$ cat config.mk
export PLATFORM = ihp-sg13g2
export DESIGN_NAME = i2s_tx_sample_fifo
export DESIGN_NICKNAME = d
export VERILOG_FILES = /design/src/rtl/i2s_pkg.sv /design/src/rtl/i2s_fifo_mem.sv /design/src/rtl/i2s_tx_sample_fifo.sv
export SDC_FILE = /design/constraint.sdc
export NUM_CORES = 1
export LEC_CHECK = 0
export BUFFER_PORTS_ARGS = -buffer_cell sg13g2_buf_2
export CORE_MARGIN = 20
export CORE_UTILIZATION = 63
export CTS_BUF_LIST = sg13g2_buf_4
export DETAILED_ROUTE_END_ITERATION = 6
export PLACE_DENSITY_LB_ADDON = 0.15
export SYNTH_ARGS = -nofsm -noshare
export SYNTH_HDL_FRONTEND = slang
export SYNTH_SLANG_ARGS = --single-unit
$ cat constraint.sdc
create_clock -name sysclk -period 3.77 [get_ports sysclk]
set_clock_uncertainty 0.1 [all_clocks]
set_input_delay 0.754 -clock sysclk [delete_from_list [all_inputs] [get_ports sysclk]]
set_output_delay 0.754 -clock sysclk [all_outputs]
set_load 0.01 [all_outputs]
$ cat src/rtl/i2s_pkg.sv
// Shared I2S package: bus width, default FIFO geometry, and the codec state
// encoding that the codec and its benches share.
package i2s_pkg;

   localparam int I2S_BUS_W              = 32;
   localparam int I2S_DEFAULT_DATA_WIDTH = 16;
   localparam int I2S_DEFAULT_DEPTH_LOG2 = 5;

   // Codec controller states, exported so benches can decode the codec FSM
   typedef enum logic [2:0] {
      IDLE,
      WAIT_CLK,
      TRX_DATA,
      RX_WRITE,
      SYNC
   } i2s_state_t;

   // Number of words held by a FIFO with the given address width
   function automatic int i2s_fifo_depth(input int depth_log2);
      return 1 << depth_log2;
   endfunction

endpackage

$ cat src/rtl/i2s_fifo_mem.sv
// Simple dual-port sample memory: one write port and one synchronous read
// port, written so that synthesis maps it onto block RAM (EBR). No reset on
// the array or the read register; the owner gates stale read data itself.
module i2s_fifo_mem
   import i2s_pkg::*;
#(
   parameter int DATA_WIDTH = I2S_DEFAULT_DATA_WIDTH,
   parameter int ADDR_W     = I2S_DEFAULT_DEPTH_LOG2
) (
   input  logic                  sysclk,
   input  logic                  wr_en,
   input  logic [ADDR_W-1:0]     wr_addr,
   input  logic [DATA_WIDTH-1:0] wr_data,
   input  logic                  rd_en,
   input  logic [ADDR_W-1:0]     rd_addr,
   output logic [DATA_WIDTH-1:0] rd_data
);

   logic [DATA_WIDTH-1:0] mem [2**ADDR_W];

   // Write port: store the producer word at the write address
   always_ff @(posedge sysclk) begin
      if (wr_en) begin
         mem[wr_addr] <= wr_data;
      end
   end

   // Read port: registered read, only updated when a word is popped
   always_ff @(posedge sysclk) begin
      if (rd_en) begin
         rd_data <= mem[rd_addr];
      end
   end

endmodule

$ cat src/rtl/i2s_tx_sample_fifo.sv
// Transmit sample FIFO sitting in front of the I2S codec. Producer samples
// arrive on a valid/ready port; each codec buffer-read strobe reloads tx_data
// one sysclk later. An empty FIFO at strobe time is an underrun: it is flagged
// and counted, never stalled.
// Build option: I2S_FIFO_UNDERRUN_HOLD_EN - when defined, an underrun keeps the
// previous tx_data (last sample repeats); otherwise tx_data drops to zero.
module i2s_tx_sample_fifo
   import i2s_pkg::*;
#(
   parameter int DATA_WIDTH = I2S_DEFAULT_DATA_WIDTH,
   parameter int DEPTH_LOG2 = I2S_DEFAULT_DEPTH_LOG2
) (
   input  logic                  sysclk,
   input  logic                  reset,
   input  logic                  enable,
   input  logic                  wr_valid,
   output logic                  wr_ready,
   input  logic [DATA_WIDTH-1:0] wr_data,
   input  logic                  rd_strobe,
   output logic [I2S_BUS_W-1:0]  tx_data,
   output logic [DEPTH_LOG2:0]   level,
   output logic                  empty,
   output logic                  underrun,
   input  logic                  underrun_clr,
   output logic [15:0]           underrun_cnt
);

   localparam int PTR_W = DEPTH_LOG2 + 1;
   localparam logic [PTR_W-1:0] FULL_LEVEL = PTR_W'(i2s_fifo_depth(DEPTH_LOG2));

`ifdef I2S_FIFO_UNDERRUN_HOLD_EN
   localparam bit UNDERRUN_HOLD = 1'b1;
`else
   localparam bit UNDERRUN_HOLD = 1'b0;
`endif

   logic                  active;
   logic                  push;
   logic                  pop;
   logic                  underrun_hit;
   logic [PTR_W-1:0]      wp;
   logic [PTR_W-1:0]      rp;
   logic [PTR_W-1:0]      wp_next;
   logic [PTR_W-1:0]      rp_next;
   logic [PTR_W-1:0]      level_next;
   logic                  data_valid;
   logic [DATA_WIDTH-1:0] rd_data;

   // Reset and a low enable both flush everything, so one qualifier covers both.
   // Pop and underrun decisions use the registered empty, which always matches
   // the current pointer pair, so a word pushed in cycle N is poppable in N+1.
   always_comb begin
      active       = reset && enable;
      push         = active && wr_valid && wr_ready;
      pop          = active && rd_strobe && !empty;
      underrun_hit = active && rd_strobe && empty;
   end

   // Next pointer values and the resulting fill level; the extra pointer MSB
   // makes the plain difference range over 0..2**DEPTH_LOG2
   always_comb begin
      wp_next = wp;
      rp_next = rp;
      if (push) begin
         wp_next = wp + PTR_W'(1);
      end
      if (pop) begin
         rp_next = rp + PTR_W'(1);
      end
      level_next = wp_next - rp_next;
   end

   // Pointer state plus registered level/empty/ready derived from the next pointers
   always_ff @(posedge sysclk) begin
      if (!active) begin
         wp       <= '0;
         rp       <= '0;
         level    <= '0;
         empty    <= 1'b1;
         wr_ready <= 1'b0;
      end else begin
         wp       <= wp_next;
         rp       <= rp_next;
         level    <= level_next;
         empty    <= (level_next == '0);
         wr_ready <= (level_next != FULL_LEVEL);
      end
   end

   // Tracks whether the memory read register holds a sample that should drive
   // the codec; cleared by flush, and by an underrun unless hold mode is built in
   always_ff @(posedge sysclk) begin
      if (!active) begin
         data_valid <= 1'b0;
      end else if (pop) begin
         data_valid <= 1'b1;
      end else if (underrun_hit && !UNDERRUN_HOLD) begin
         data_valid <= 1'b0;
      end
   end

   // Sticky underrun flag and saturating counter; an explicit clear beats a
   // coincident underrun strobe
   always_ff @(posedge sysclk) begin
      if (!active) begin
         underrun     <= 1'b0;
         underrun_cnt <= '0;
      end else if (underrun_clr) begin
         underrun     <= 1'b0;
         underrun_cnt <= '0;
      end else if (underrun_hit) begin
         underrun <= 1'b1;
         if (underrun_cnt != 16'hFFFF) begin
            underrun_cnt <= underrun_cnt + 16'd1;
         end
      end
   end

   // The read register only advances on a pop, so it naturally holds between
   // strobes; gating with data_valid gives zero after flush or a silent underrun
   always_comb begin
      tx_data = data_valid ? I2S_BUS_W'(rd_data) : '0;
   end

   i2s_fifo_mem #(
      .DATA_WIDTH (DATA_WIDTH),
      .ADDR_W     (DEPTH_LOG2)
   ) u_mem (
      .sysclk  (sysclk),
      .wr_en   (push),
      .wr_addr (wp[DEPTH_LOG2-1:0]),
      .wr_data (wr_data),
      .rd_en   (pop),
      .rd_addr (rp[DEPTH_LOG2-1:0]),
      .rd_data (rd_data)
   );

endmodule

$ cat ihp-sg13g2_excerpts/config.mk
# From ihp-sg13g2/config.mk (excerpt)
# The design's config.mk overrides what is set with ?=.
export DONT_USE_CELLS += \
sg13g2_lgcp_1 \
sg13g2_sighold \
sg13g2_slgcp_1 \
sg13g2_dfrbp_2
export MIN_ROUTING_LAYER    ?= Metal2
export MAX_ROUTING_LAYER    ?= Metal5
$ cat ihp-sg13g2_excerpts/tech.lef
# From ihp-sg13g2/lef/sg13g2_tech.lef (excerpt)
LAYER Metal1
  TYPE ROUTING ;
  DIRECTION HORIZONTAL ;
  PITCH 0.42 ;
  WIDTH 0.16 ;
END Metal1
LAYER Metal2
  TYPE ROUTING ;
  DIRECTION VERTICAL ;
  PITCH 0.48 ;
  WIDTH 0.20 ;
END Metal2
LAYER Metal3
  TYPE ROUTING ;
  DIRECTION HORIZONTAL ;
  PITCH 0.42 ;
  WIDTH 0.20 ;
END Metal3
LAYER Metal4
  TYPE ROUTING ;
  DIRECTION VERTICAL ;
  PITCH 0.48 ;
  WIDTH 0.20 ;
END Metal4
LAYER Metal5
  TYPE ROUTING ;
  DIRECTION HORIZONTAL ;
  PITCH 0.42 ;
  WIDTH 0.20 ;
END Metal5
# From ihp-sg13g2/lef/sg13g2_stdcell.lef (excerpt)
SITE CoreSite
  CLASS CORE ;
  SIZE 0.48 BY 3.78 ;
END CoreSite
$ cat ihp-sg13g2_excerpts/setRC.tcl
# From ihp-sg13g2/setRC.tcl (excerpt)
# Resistance in kohm and capacitance in pF, per um of wire. Final timing uses extracted values instead.
set_layer_rc -layer Metal2 -resistance 2.53519E-03 -capacitance 1.69121E-04
set_layer_rc -layer Metal3 -resistance 1.54329E-03 -capacitance 1.82832E-04
set_layer_rc -layer Metal4 -resistance 6.31424E-04 -capacitance 1.66454E-04
set_layer_rc -layer Metal5 -resistance 6.84051E-04 -capacitance 8.57431E-05
set_wire_rc -signal -resistance 2.07259E-03 -capacitance 1.73072E-04
set_wire_rc -clock -resistance 2.48603E-03 -capacitance 1.44812E-04
$ cat ihp-sg13g2_excerpts/cells.lib
/* Parts of the Liberty data used for synthesis and timing (excerpt, values as in the source). It
   holds, for a selection of cell families, the type with the most instances after synthesis of run
   1. Some cells of the worst setup path after layout of run 1 are included. Some of that path's
   arcs have their delay table, with only the index points near the path's slews and loads. Of an
   arc's conditions, only those that set its delay on the path are kept. Everything else is left
   out. */
/* ihp-sg13g2/lib/sg13g2_stdcell_typ_1p20V_25C.lib */
library (sg13g2_stdcell_typ_1p20V_25C) {
  delay_model : table_lookup;
  capacitive_load_unit (1,pf);
  leakage_power_unit : "1pW";
  time_unit : "1ns";
  voltage_unit : "1V";
  nom_temperature : 25;
  nom_voltage : 1.2;
  operating_conditions (sg13g2_stdcell_typ_1p20V_25C) {
    process : 1;
    temperature : 25;
    voltage : 1.2;
  }
  lu_table_template (TIMING_DELAY_7x7ds1) {
    variable_1 : input_net_transition;
    variable_2 : total_output_net_capacitance;
  }
  cell (sg13g2_buf_1) {
    area : 7.2576;
    cell_leakage_power : 110.317;
    pin (X) {
      direction : "output";
      function : "A";
      timing () {
        related_pin : "A";
        timing_sense : positive_unate;
        timing_type : combinational;
        cell_rise (TIMING_DELAY_7x7ds1) {
          index_1 ("0.174, 0.3294, 0.6408");
          index_2 ("0.0234, 0.039, 0.0648");
          values ( \
            "0.170779, 0.214343, 0.286279", \
            "0.202704, 0.246186, 0.317797", \
            "0.249008, 0.292117, 0.363637" \
          );
        }
      }
    }
    pin (A) {
      direction : "input";
      capacitance : 0.00226339;
    }
  }
  cell (sg13g2_buf_2) {
    area : 9.072;
    pin (X) {
      direction : "output";
      function : "A";
      timing () {
        related_pin : "A";
        timing_sense : positive_unate;
        timing_type : combinational;
        cell_rise (TIMING_DELAY_7x7ds1) {
          index_1 ("0.0186, 0.0966");
          index_2 ("0.001, 0.0468");
          values ( \
            "0.0560683, 0.126202", \
            "0.0935084, 0.164723" \
          );
        }
      }
    }
    pin (A) {
      direction : "input";
      capacitance : 0.00261926;
    }
  }
  cell (sg13g2_dfrbpq_1) {
    area : 48.9888;
    cell_leakage_power : 510.516;
    pin (Q) {
      direction : "output";
      function : "IQ";
    }
    pin (CLK) {
      direction : "input";
      capacitance : 0.00276968;
    }
    pin (D) {
      direction : "input";
      capacitance : 0.00141962;
    }
    pin (RESET_B) {
      direction : "input";
      capacitance : 0.00508666;
    }
    ff (IQ,IQN) {
      clear : "RESET_B'";
      clocked_on : "CLK";
      next_state : "D";
    }
  }
  cell (sg13g2_mux2_1) {
    area : 18.144;
    cell_leakage_power : 246.339;
    pin (X) {
      direction : "output";
      function : "(!S*A0)+(S*A1)";
      timing () {
        related_pin : "S";
        timing_sense : negative_unate;
        timing_type : combinational;
        when : "(A0 * !A1)";
        cell_fall (TIMING_DELAY_7x7ds1) {
          index_1 ("0.174, 0.3294, 0.6408");
          index_2 ("0.001, 0.0234, 0.039");
          values ( \
            "0.193266, 0.259153, 0.295551", \
            "0.223782, 0.289763, 0.326061", \
            "0.268417, 0.334422, 0.370815" \
          );
        }
      }
    }
    pin (A0) {
      direction : "input";
      capacitance : 0.00278055;
    }
    pin (A1) {
      direction : "input";
      capacitance : 0.00288461;
    }
    pin (S) {
      direction : "input";
      capacitance : 0.00505031;
    }
  }
  cell (sg13g2_nand2_1) {
    area : 7.2576;
    pin (Y) {
      direction : "output";
      function : "!(A*B)";
      timing () {
        related_pin : "B";
        timing_sense : negative_unate;
        timing_type : combinational;
        cell_fall (TIMING_DELAY_7x7ds1) {
          index_1 ("0.3294, 0.6408");
          index_2 ("0.0234, 0.039, 0.0648");
          values ( \
            "0.247586, 0.323694, 0.43819", \
            "0.327295, 0.421046, 0.55329" \
          );
        }
      }
    }
    pin (A) {
      direction : "input";
      capacitance : 0.00288593;
    }
    pin (B) {
      direction : "input";
      capacitance : 0.00297812;
    }
  }
  cell (sg13g2_nor2_1) {
    area : 7.2576;
    cell_leakage_power : 82.9235;
    pin (Y) {
      direction : "output";
      function : "!(A+B)";
      timing () {
        related_pin : "A";
        timing_sense : negative_unate;
        timing_type : combinational;
        cell_rise (TIMING_DELAY_7x7ds1) {
          index_1 ("0.174, 0.3294");
          index_2 ("0.039, 0.0648");
          values ( \
            "0.322426, 0.471306", \
            "0.376611, 0.528871" \
          );
        }
      }
    }
    pin (A) {
      direction : "input";
      capacitance : 0.00304068;
    }
    pin (B) {
      direction : "input";
      capacitance : 0.00291906;
    }
  }
}
After elaboration in Yosys (flattened, before gate mapping)
Memory sizes are Yosys's and may differ from the RTL's. A register that Yosys moved wholly into a read port is not among the register bits. Cells that the tools add are included.

$add $sub $neg: 4. Eq/ne operators: 2. Multiplexer cells: 7. Reduce and logical (&&, ||, !) cells: 11. Bitwise gates (word level): 1.

Operator list (count): adder 16 x 1 -> 16 bit, second input constant (1); two-way mux 16 bit (1); inequality test 16 bit, second input constant (1); adder 6 x 1 -> 6 bit, second input constant (2); two-way mux 6 bit (2); logical AND 1 bit (6); logical NOT 6 bit (1); inequality test 6 bit, second input constant (1); subtractor 6 bit (1); two-way mux 1 bit (4); AND reduction 2 bit (1); nonzero test 2 bit (1); OR reduction 2 bit (1); logical NOT 1 bit (1); inverter 1 bit (1).

Bits in writable memories: 512. Memories: 1. Word-level logic and storage cells: 34. Output and inout port bits: 57. Register bits: 38.

Memories: u_mem.mem (words 32, bits a word 16, rd ports 1, clocked after Yosys merged registers in 1, wr ports 1, RTL line i2s_fifo_mem.sv:19) `logic [DATA_WIDTH-1:0] mem [2**ADDR_W];`.

Depth between registers and ports, before layout
Gate-level depths: netlist of run 1.

Depth after elaboration: 6. Depth in mapped cells: 14.

By module
From an unflattened synthesis of run 1, not the netlist that was laid out.

Cells, all modules: 2175. Area, all modules: 51066.0 sq um.

By module, submodules not included: i2s_fifo_mem (sequential area each 25866.1 sq um, cells each 1889, instances 1, area each 46847.8 sq um); i2s_tx_sample_fifo (sequential area each 1861.6 sq um, cells each 286, instances 1, area each 4218.2 sq um).

Least setup slack after synthesis of run 1
Ideal clock, no wire load.

Path kind: input to register. From: input enable. To: register level[5]. Data arrival time: 2.102 ns. Stages: 13. Setup slack: 1.441 ns. Buffers on the path: 4. Cell sequence: and4_1 > buf_4 > nand3_1 > buf_4 > or2_1 > buf_4 > xor2_1 > xor2_1 > buf_2 > nor3_1 > nor2b_1 > nor4_1 > nand3_1.

Word-level cells in the longest chain between the ends: 5.

Ends and longest elaborated chain: start: declaration (RTL line i2s_tx_sample_fifo.sv:15) `input logic enable,`; logical AND 1 bit * (RTL line i2s_tx_sample_fifo.sv:53) `active = reset && enable;`; logical AND 1 bit, on equally long branches (2 in series) (RTL line i2s_tx_sample_fifo.sv:54, i2s_tx_sample_fifo.sv:55); two-way mux 6 bit, on equally long branches (RTL line i2s_tx_sample_fifo.sv:64, i2s_tx_sample_fifo.sv:67); subtractor 6 bit (RTL line i2s_tx_sample_fifo.sv:70) `level_next = wp_next - rp_next;`; end signal: assignment (RTL line i2s_tx_sample_fifo.sv:84) `level <= level_next;`; end: declaration (RTL line i2s_tx_sample_fifo.sv:21) `output logic [DEPTH_LOG2:0] level,`.

Mark *: on every way between the ends. The rest lies on a longest branch, timed or not. A chain may end at the register's enable or synchronous reset.

Worst setup path after layout of run 1
From: input enable. To: memory u_mem.mem[8][11] in the netlist's numbering.

Word-level cells in the longest chain between the ends: 5.

Ends and longest elaborated chain: logical AND 1 bit (RTL line i2s_tx_sample_fifo.sv:53); logical AND 1 bit (2 in series) (RTL line i2s_tx_sample_fifo.sv:54) `push = active && wr_valid && wr_ready;`; two-way mux 1 bit (RTL line i2s_fifo_mem.sv:23) `if (wr_en) begin`; two-way mux 1 bit (not written as such) (RTL line i2s_fifo_mem.sv:24) `mem[wr_addr] <= wr_data;`; end: declaration (RTL line i2s_fifo_mem.sv:19).

No other way between the ends.

Cells and area after synthesis of run 1, for the excerpt's cell types
Cells by type: dfrbpq_1 (count 566, area 27727.7 sq um); mux2_1 (count 514, area 9326.0 sq um); buf_1 (count 185, area 1342.7 sq um); nor2_1 (count 84, area 609.6 sq um); buf_2 (count 34, area 308.4 sq um); nand2_1 (count 27, area 196.0 sq um); other types (30) (count 396, area 8522.0 sq um); all cells (count 1806, area 48032.4 sq um).

Worst setup path after layout of run 1, arc by arc
Extracted parasitics: loads include the wires, and delays are computed at the effective capacitance, not at the whole load.

Path kind: input to register. Arrival at the input port: 0.7540 ns.

Arc by arc: buf_2 (arc A->X, edges rise->rise, wire delay to the input 0.0000 ns, slew at the input 0.0001 ns, fanout 4, load 0.0201 pF, cell delay 0.0763 ns, output arrival 0.8303 ns); nand4_1 (arc D->Y, edges rise->fall, wire delay to the input 0.0002 ns, slew at the input 0.0502 ns, fanout 6, load 0.0317 pF, cell delay 0.3374 ns, output arrival 1.1679 ns); nor2_1 (arc B->Y, edges fall->rise, wire delay to the input 0.0008 ns, slew at the input 0.3663 ns, fanout 7, load 0.0432 pF, cell delay 0.4335 ns, output arrival 1.6022 ns); nand2_1 (arc B->Y, edges rise->fall, wire delay to the input 0.0012 ns, slew at the input 0.3977 ns, fanout 6, load 0.0258 pF, cell delay 0.2770 ns, output arrival 1.8804 ns); nor2_1 (arc A->Y, edges fall->rise, wire delay to the input 0.0001 ns, slew at the input 0.1994 ns, fanout 6, load 0.0570 pF, cell delay 0.4347 ns, output arrival 2.3152 ns); buf_1 (arc A->X, edges rise->rise, wire delay to the input 0.0016 ns, slew at the input 0.4812 ns, fanout 6, load 0.0549 pF, cell delay 0.3118 ns, output arrival 2.6286 ns); mux2_1 (arc S->X, edges rise->fall, wire delay to the input 0.0014 ns, slew at the input 0.2292 ns, fanout 1, load 0.0059 pF, cell delay 0.2185 ns, output arrival 2.8486 ns).

Data arrival time: 2.8486 ns. Data required time: 4.0371 ns. Setup slack: 1.1885 ns.

==> impl_metrics.py, run 1 <==
metrics = {
    "status": {
        "status": "finished, violations left",
        "failed_checks": "max-fanout violations",
    },
    "worst_setup_path": {
        "r2r_slack_ns": 1.26,
        "start_kind": "primary input",
        "cp_max_fo": 7,
        "arrival_ns": 2.85,
        "critPathKind": "in2reg",
        "cp.required_ns": 4.04,
        "crit_path_end_kind": "flip-flop",
    },
    "clocking": {
        "cts_sinks": 566,
        "clockBufferDepth": 3,
        "clk_pin_slew_ns": 0.05,
        "cts.hold.buffers_added": 0,
        "cts_root_buffer": "buf_4",
        "post-cts-setup-buffers": 0,
        "cts-buffers-inserted": 114,
        "cts_max_level": 4,
        "post_cts_resized": 0,
        "cts_tree": "done",
        "clk_latency_ns": 0.49,
    },
    "sta": {
        "max_clock_freq_mhz": 387.4,
        "hold_viol": 0,
        "finalMaxSlewViolations": 0,
        "fin_setup_tns_ns": 0,
        "finalCritPeriodShare_pct": 68.48,
        "rsz0062_at_grt": "false",
        "slew_headroom_pct": 69.06,
        "hold_ws_ns": 0.2061,
        "period_minus_slack_ns": 2.582,
        "drv_fanout": 1,
        "tightestPinTransition_ns": 0.7757,
        "setup-violations-final": 0,
    },
    "die": {
        "die_height_um": 316.1,
        "start_util_pct": 64.06,
        "n_tap_cell": 0,
        "die_w_um": 316.1,
        "coreArea_um2": 74990,
        "io_pins": 79,
        "die_area_um2": 99930,
        "num_rows": 72,
    },
    "synth": {
        "avgSynthCellArea_um2": 26.60,
        "synth_largest_area_cell": "dfrbpq_1",
        "ys.flop_type": "dfrbpq_1",
        "synth_seq_cells": 566,
        "yosys.area.top_type_share_pct": 57.73,
        "ys_seq_area_share_pct": 57.73,
        "yosysUniqueCellTypes": 36,
        "synth_area_leaders": "dfrbpq_1 58%, mux2_1 19%, mux4_1 13%",
        "yosysWarnings": 1,
        "synth_area_um2": 48030,
        "synth_cells": 1806,
    },
    "power": {
        "p_leak_nw": 1568,
        "ir_drop_mv": 3.669,
        "p_per_area_nw_per_um2": 206.4,
    },
    "placement": {
        "place_area_um2": 52580,
        "io_buffer_count": 62,
        "place_hpwl_mm": 63.74,
        "dpl.cell_count": 2437,
        "place_congestion": 0.4658,
    },
    "job": {
        "drv_cap": 0,
    },
    "route": {
        "drc_errors": 0,
        "ant_nets": 0,
        "wl_per_cell_um": 32.26,
        "postRouteWirelength_mm": 84.68,
        "first_pass_iters": 4,
        "viasPerCell": 5.922,
        "drt-initial-drc-count": 623,
        "num_vias": 15545,
    },
    "min_path": {
        "hold_path.class": "reg2reg",
    },
    "layout": {
        "syn_to_final_growth_pct": 14.15,
        "fin_nets": 2575,
        "fin_cells": 2625,
        "final_cell_mix": "566 x dfrbpq_1, 566 x tiehi, 514 x mux2_1",
        "final_area_um2": 54830,
        "layout-drive-gt1-share_pct": 8.648,
        "antennaDiodeCount": 0,
    },
    "global_routing": {
        "grt_max_degree": 17,
        "grt_overflow": 0,
        "grt_pass1_vias": 17087,
        "grt_antenna_before_repair": 0,
        "grt_pass1_wl_mm": 128.4,
        "grt_usage_pct": 11.10,
    },
}
## metal layers
layer   up-vias  track usage, %  routed length (um)
Metal5        -               0                   0
Metal4        0         0.09825                1380
Metal3      189           18.45               38560
Metal2     7273           26.65               44730
Metal1     8083               -                   -
## worst max-delay path, stage by stage
cell	delay [ns]
buf_2	0.08
nand4_1	0.34
nor2_1	0.43
nand2_1	0.28
nor2_1	0.43
buf_1	0.31
mux2_1	0.22
## synth_stat cells (6+ instances only)
master      n
dfrbpq_1  566
mux2_1    514
buf_1     185
mux4_1    158
nor2_1     84
a21oi_1    41
buf_2      34
nand3_1    30
and2_1     27
nand2_1    27
xnor2_1    18
nor2b_1    17
xor2_1     16
inv_1      10
nand4_1     9
nor3_1      9
o21ai_1     9
buf_4       8
a22oi_1     6
## cells by family after synthesis
kind of cell	after synthesis	synth area share (%)
xor+xnor	34	1.027
other cells	2	0.03022
mux	672	31.95
compound gates	63	1.273
flops	566	57.73
simple gates	228	4.038
buf+inv	241	3.955
## area by class of cell
type                       instances  area [um2]
clock buffer                     129        1872
timing repair buffer             281        2181
inverter                          11       61.69
tie                              582        4224
fill                            3002       20160
sequential                       566       27730
multi-input combinational        997       18390
clock inverter                    59       370.1
## final timing paths
check | start | end | cells after the start
worst min-delay path | u_mem.rd_data[14]$_DFFE_PP_ | u_mem.rd_data[14]$_DFFE_PP_ | 2
worst max-delay path | enable | u_mem.mem[8][11]$_DFFE_PP_ | 7
worst max register to register | rp[0]$_SDFF_PN0_ | level[5]$_SDFF_PN0_ | 10
worst min register to register | u_mem.rd_data[14]$_DFFE_PP_ | u_mem.rd_data[14]$_DFFE_PP_ | 2
## through the flow
stage	setup slack [ns]	total power, mW	util [%]
global placement	0.7757	8.620	70.13
finish	1.188	11.32	73.12
CTS	1.268	11.30	73.12
global route	1.025	11.60	73.12
floorplan	1.441	8.534	-
detailed placement	0.7234	8.628	70.13
## where the power goes
part	total [mW]	internal (mW)	switching, mW
clock	2.79	1.31	1.47
combinational	0.337	0.123	0.214
sequential	8.19	8.17	0.0207
total	11.3	9.61	1.71
## state kept, by name, indices dropped and copies added (netlist names)
signal / count
u_mem.mem: 512
u_mem.rd_data: 16
underrun_cnt: 16
level: 6
rp: 6
wp: 6
data_valid: 1
empty: 1
underrun: 1
wr_ready: 1
No activity file was read; power rests on OpenSTA's default activity.
==> run 2, diff against run 1 <==
Settings changed: CORE_UTILIZATION 63 to 62.
Clock period 3.77 ns to 2.55 ns, I/O delays scaled along.
==> impl_metrics.py, run 2 (synthesis gave the netlist of run 1 again) <==
metrics = {
    "status": {
        "status": "finished, violations left",
        "failed_checks": "max-fanout violations",
    },
    "sta": {
        "tightestPinTransition_ns": 0.5575,
        "slew_headroom_pct": 77.77,
        "drv_fanout": 1,
        "finalMaxSlewViolations": 0,
        "period_minus_slack_ns": 2.207,
        "max_clock_freq_mhz": 453.0,
        "hold_viol": 0,
        "fin_setup_tns_ns": 0,
        "setup-violations-final": 0,
        "rsz0062_at_grt": "false",
        "hold_ws_ns": 0.1528,
        "finalCritPeriodShare_pct": 86.56,
    },
    "worst_setup_path": {
        "rr_worst_depth": 9,
        "r2r_start": "rp[2]$_SDFF_PN0_",
        "cp.required_ns": 2.81,
        "start_kind": "flip-flop",
        "crit_buf_inv": 2,
        "crit_top_cell": "xnor2_1",
        "crit_path_max_incr_delay_ns": 0.42,
        "critPathTopFamily": "simple AND/OR/NAND/NOR gates",
        "crit_chain": "buf_2, inv_1, nor4_1, xnor2_1, a21oi_1, a22oi_1, nand4_1, xnor2_1, nor2_1",
        "critPathKind": "reg2reg",
        "r2r_slack_ns": 0.34,
        "arrival_ns": 2.47,
        "cp_max_fo": 8,
        "r2r-end": "level[4]$_SDFF_PN0_",
        "cpMaxStageDelayCell": "dfrbpq_1",
        "crit_path_end_kind": "flip-flop",
        "crit_cells": 9,
        "cp-startpoint": "rp[2]$_SDFF_PN0_",
    },
    "global_routing": {
        "grt_max_degree": 17,
        "grt_pass1_wl_mm": 127.6,
        "grt_usage_pct": 10.59,
        "grt_antenna_before_repair": 0,
        "grt_pass1_vias": 17303,
        "grt_overflow": 0,
    },
    "power": {
        "fin_total_pwr_mw": 16.69,
        "ir_drop_mv": 5.295,
        "p_per_area_nw_per_um2": 301.6,
        "p_leak_nw": 1584,
    },
    "clocking": {
        "cts_max_level": 4,
        "cts.hold.buffers_added": 0,
        "cts_root_buffer": "buf_4",
        "clk_latency_ns": 0.48,
        "cts_tree": "done",
        "post-cts-setup-buffers": 0,
        "cts-buffers-inserted": 114,
        "clockBufferDepth": 3,
        "post_cts_resized": 0,
        "clk_pin_slew_ns": 0.05,
        "cts_sinks": 566,
    },
    "layout": {
        "largest_register_ffs": 512,
        "multiInputGateArea_um2": 18390,
        "final_util_pct": 73.16,
        "antennaDiodeCount": 0,
        "largest_register": "u_mem.mem",
        "ff_latch_area_um2": 27730,
        "largestRegisters": "u_mem.mem: 512 flops, u_mem.rd_data: 16 flops, underrun_cnt: 16 flops",
        "layout-drive-gt1-share_pct": 10.73,
        "syn_to_final_growth_pct": 15.21,
        "final_area_um2": 55340,
        "final_cell_mix": "566 x dfrbpq_1, 566 x tiehi, 514 x mux2_1",
        "fin_nets": 2617,
        "nFillCells": 3050,
    },
    "job": {
        "drv_cap": 0,
    },
    "die": {
        "coreArea_um2": 75640,
        "die_height_um": 318.3,
        "die_w_um": 318.3,
        "die_area_um2": 101300,
        "n_tap_cell": 0,
        "num_rows": 72,
        "io_pins": 79,
        "start_util_pct": 63.50,
    },
    "min_path": {
        "worstHoldStart": "rd_strobe",
        "holdPathEnd": "underrun$_SDFFE_PP0P_",
        "whs_path_depth": 3,
        "hold_path.class": "in2reg",
    },
    "route": {
        "first_pass_iters": 5,
        "drc_errors": 0,
        "ant_nets": 0,
        "postRouteWirelength_mm": 83.05,
        "viasPerCell": 5.874,
        "drt-initial-drc-count": 661,
        "wl_per_cell_um": 31.26,
        "num_vias": 15606,
    },
    "placement": {
        "io_buffer_count": 62,
        "place_hpwl_mm": 63.36,
        "place_congestion": 0.4849,
        "place_area_um2": 53150,
    },
}
==> run 2: final cells by class <==
class                   instances  area share [%]
inverters                      11          0.1115
repair buffers                323           4.970
multi-input cells             997           33.23
clock inverters                49          0.5639
flip-flops and latches        566           50.10
clock buffers                 129           3.384
tie cells                     582           7.633
==> run 2: through the flow <==
stage          setup WS, ns  instances
6_report             0.3426       2657
5_1_grt              0.1934       2657
4_1_cts              0.3614       2657
3_5_place_dp         0.1033       2479
3_3_place_gp         0.1719       2479
2_1_floorplan        0.4654       2386
==> run 2: how the worst max path moves through the flow <==
stage               slack, ns                  end
CTS                      0.36  level[4]$_SDFF_PN0_
global route             0.19  level[4]$_SDFF_PN0_
global placement         0.17  wr_ready$_SDFF_PN0_
floorplan                0.47  level[5]$_SDFF_PN0_
finish                   0.34  level[4]$_SDFF_PN0_
detailed placement       0.10  wr_ready$_SDFF_PN0_
==> run 2: power by group <==
part / total, mW / switching [mW] / internal, mW
clock: 4.08 / 2.15 / 1.93
combinational: 0.503 / 0.319 / 0.184
sequential: 12.1 / 0.0290 / 12.1
==> run 2: metal layers <==
metal	vias to the layer above	global-route usage, %	routed length (um)
Metal5	-	0	8
Metal4	2	0.09160	1272
Metal3	211	17.83	38430
Metal2	7232	25.17	43340
Metal1	8161	-	-
==> run 2: worst reg2reg max path, delay by kind of cell, from the launching register on <==
family,cells,stage delay (ns)
simple gates,3,0.53
buf+inv,2,0.32
compound gates,2,0.34
flops,1,0.42
xor+xnor,2,0.40
==> run 3, diff against run 2 <==
Settings changed: CORE_UTILIZATION 62 to 56.
Clock period 2.55 ns to 1.8 ns, I/O delays scaled along.
==> impl_metrics.py, run 3 (synthesis gave the netlist of run 1 again) <==
metrics = {
    "status": {
        "status": "finished, violations left",
        "failed_checks": "max-fanout violations, negative setup slack",
    },
    "clocking": {
        "clockBufferDepth": 3,
        "cts_tree": "done",
        "cts-buffers-inserted": 115,
        "cts_max_level": 4,
        "cts_sinks": 566,
        "clk_latency_ns": 0.54,
        "clk_pin_slew_ns": 0.05,
        "cts_root_buffer": "buf_4",
    },
    "die": {
        "num_rows": 76,
        "die_w_um": 332.9,
        "die_area_um2": 110800,
        "die_height_um": 332.9,
        "n_tap_cell": 0,
        "coreArea_um2": 83980,
        "io_pins": 79,
        "start_util_pct": 57.20,
    },
    "global_routing": {
        "grt_pass1_wl_mm": 132.4,
        "grt_usage_pct": 10.28,
        "grt_antenna_before_repair": 0,
        "grt_max_degree": 17,
        "grt_overflow": 0,
        "grt_pass1_vias": 17683,
    },
    "sta": {
        "setup-violations-final": 3,
        "finalCritPeriodShare_pct": 100.4,
        "tightestPinTransition_ns": 0.4031,
        "period_minus_slack_ns": 1.807,
        "finalMaxSlewViolations": 0,
        "drv_fanout": 1,
        "hold_viol": 0,
        "slew_headroom_pct": 83.92,
        "hold_ws_ns": 0.1805,
        "fin_ws_ns": -0.006825,
        "fin_setup_tns_ns": -0.008424,
        "max_clock_freq_mhz": 553.5,
    },
    "layout": {
        "largest_register_ffs": 512,
        "antennaDiodeCount": 0,
        "layout-drive-gt1-share_pct": 14.16,
        "syn_to_final_growth_pct": 21.70,
        "largest_register": "u_mem.mem",
        "largestRegisters": "u_mem.mem: 512 flops, u_mem.rd_data: 16 flops, underrun_cnt: 16 flops",
        "final_cell_mix": "566 x tiehi, 563 x dfrbpq_1, 514 x mux2_1",
        "final_common_cell": "tiehi",
        "fin_nets": 2741,
    },
    "worst_setup_path": {
        "critPathKind": "in2reg",
        "cp.required_ns": 2.12,
        "crit_chain": "dlygate4sd3_1, buf_2, nand4_1, buf_4, buf_1, nor2_1, buf_8, buf_1, nand3_1, buf_4, buf_4, mux2_1",
        "start_kind": "primary input",
        "crit_buf_inv": 8,
        "crit_path_max_incr_delay_ns": 0.34,
        "cp_max_fo": 6,
        "crit_path_end_kind": "flip-flop",
        "arrival_ns": 2.13,
        "critPathTopFamily": "buffers and inverters",
        "cpMaxStageDelayCell": "dlygate4sd3_1",
        "crit_top_cell": "buf_4",
        "r2r_slack_ns": 0.08,
    },
    "placement": {
        "place_hpwl_mm": 67.18,
        "io_buffer_count": 62,
        "place_congestion": 0.4933,
    },
    "route": {
        "postRouteWirelength_mm": 87.78,
        "num_vias": 16147,
        "first_pass_iters": 5,
        "wl_per_cell_um": 31.40,
        "ant_nets": 0,
        "viasPerCell": 5.775,
        "drt-initial-drc-count": 657,
        "drc_errors": 0,
    },
    "power": {
        "ir_drop_mv": 6.079,
        "p_per_area_nw_per_um2": 406.7,
        "p_leak_nw": 1998,
    },
    "job": {
        "drv_cap": 0,
    },
    "min_path": {
        "hold_path.class": "in2reg",
    },
}
==> run 3: cell types whose count changed in the layout (fill, tap and decap cells not counted), moves of 3 or more <==
cell / before / now
dlygate4sd3_1: 0 / 22
dfrbpq_2: 0 / 3
buf_4: 141 / 165
inv_1: 42 / 58
buf_16: 0 / 21
dfrbpq_1: 566 / 563
buf_8: 7 / 63
==> run 3: cell type report <==
type | instances | area, um2
clock inverter | 65 | 390.1
tie | 582 | 4224
sequential | 566 | 27730
clock buffer | 129 | 1872
timing repair buffer | 446 | 5732
inverter | 11 | 63.50
fill | 3488 | 25520
multi-input combinational | 997 | 18440
==> run 3: report_power, final <==
part	internal, mW	total (mW)	switching (mW)
clock network	2.75	5.88	3.12
registers	17.1	17.2	0.0444
logic	0.295	0.742	0.446
==> run 3: timing repair <==
action                                 CTS  global route
hold buffers                            21             1
resized for setup                        2            14
setup endpoints to repair                8            33
endpoints found under the hold margin   60             3
pin swaps                                1            13
setup buffers                            2            12
==> run 3: path summary, 6_finish.rpt <==
path / start / cells past startpoint / to
max: enable / 12 / u_mem.mem[18][6]$_DFFE_PP_
min: rd_strobe / 6 / rp[1]$_SDFF_PN0_
max reg2reg: rp[2]$_SDFF_PN0_ / 8 / u_mem.rd_data[15]$_DFFE_PP_
min reg2reg: u_mem.rd_data[12]$_DFFE_PP_ / 2 / u_mem.rd_data[12]$_DFFE_PP_
==> run 3: per-stage QoR <==
| stage | instance area [um2] | setup WS, ns | power [mW] | std cells | util, % |
|---|---|---|---|---|---|
| 6_report | 58460 | -0.006825 | 23.78 | 2796 | 69.61 |
| 5_1_grt | 58460 | -0.01436 | 24.41 | 2796 | 69.61 |
| 4_1_cts | 58300 | -0.004524 | 23.80 | 2783 | 69.42 |
| 3_3_place_gp | 55670 | -0.1431 | 18.07 | 2566 | 66.29 |
| 3_5_place_dp | 55670 | -0.2052 | 18.08 | 2566 | 66.29 |
| 2_1_floorplan | 52270 | -0.1015 | 17.87 | 2386 | - |
==> run 3: worst reg2reg max path, stage by stage (launching register included) <==
cell and delay [ns]:
dfrbpq_2 0.26, buf_16 0.11, buf_2 0.12, buf_2 0.19
mux4_1 0.30, mux4_1 0.21, and2_1 0.08, a21oi_1 0.12
a21oi_1 0.09
==> run 3: layer usage <==
| metal | track usage, % | routed length [um] | vias up |
|---|---|---|---|
| Metal3 | 16.89 | 39510 | 214 |
| Metal5 | 0.08571 | 270 | - |
| Metal2 | 24.86 | 46670 | 7474 |
| Metal1 | - | - | 8444 |
| Metal4 | 0.03807 | 1325 | 15 |
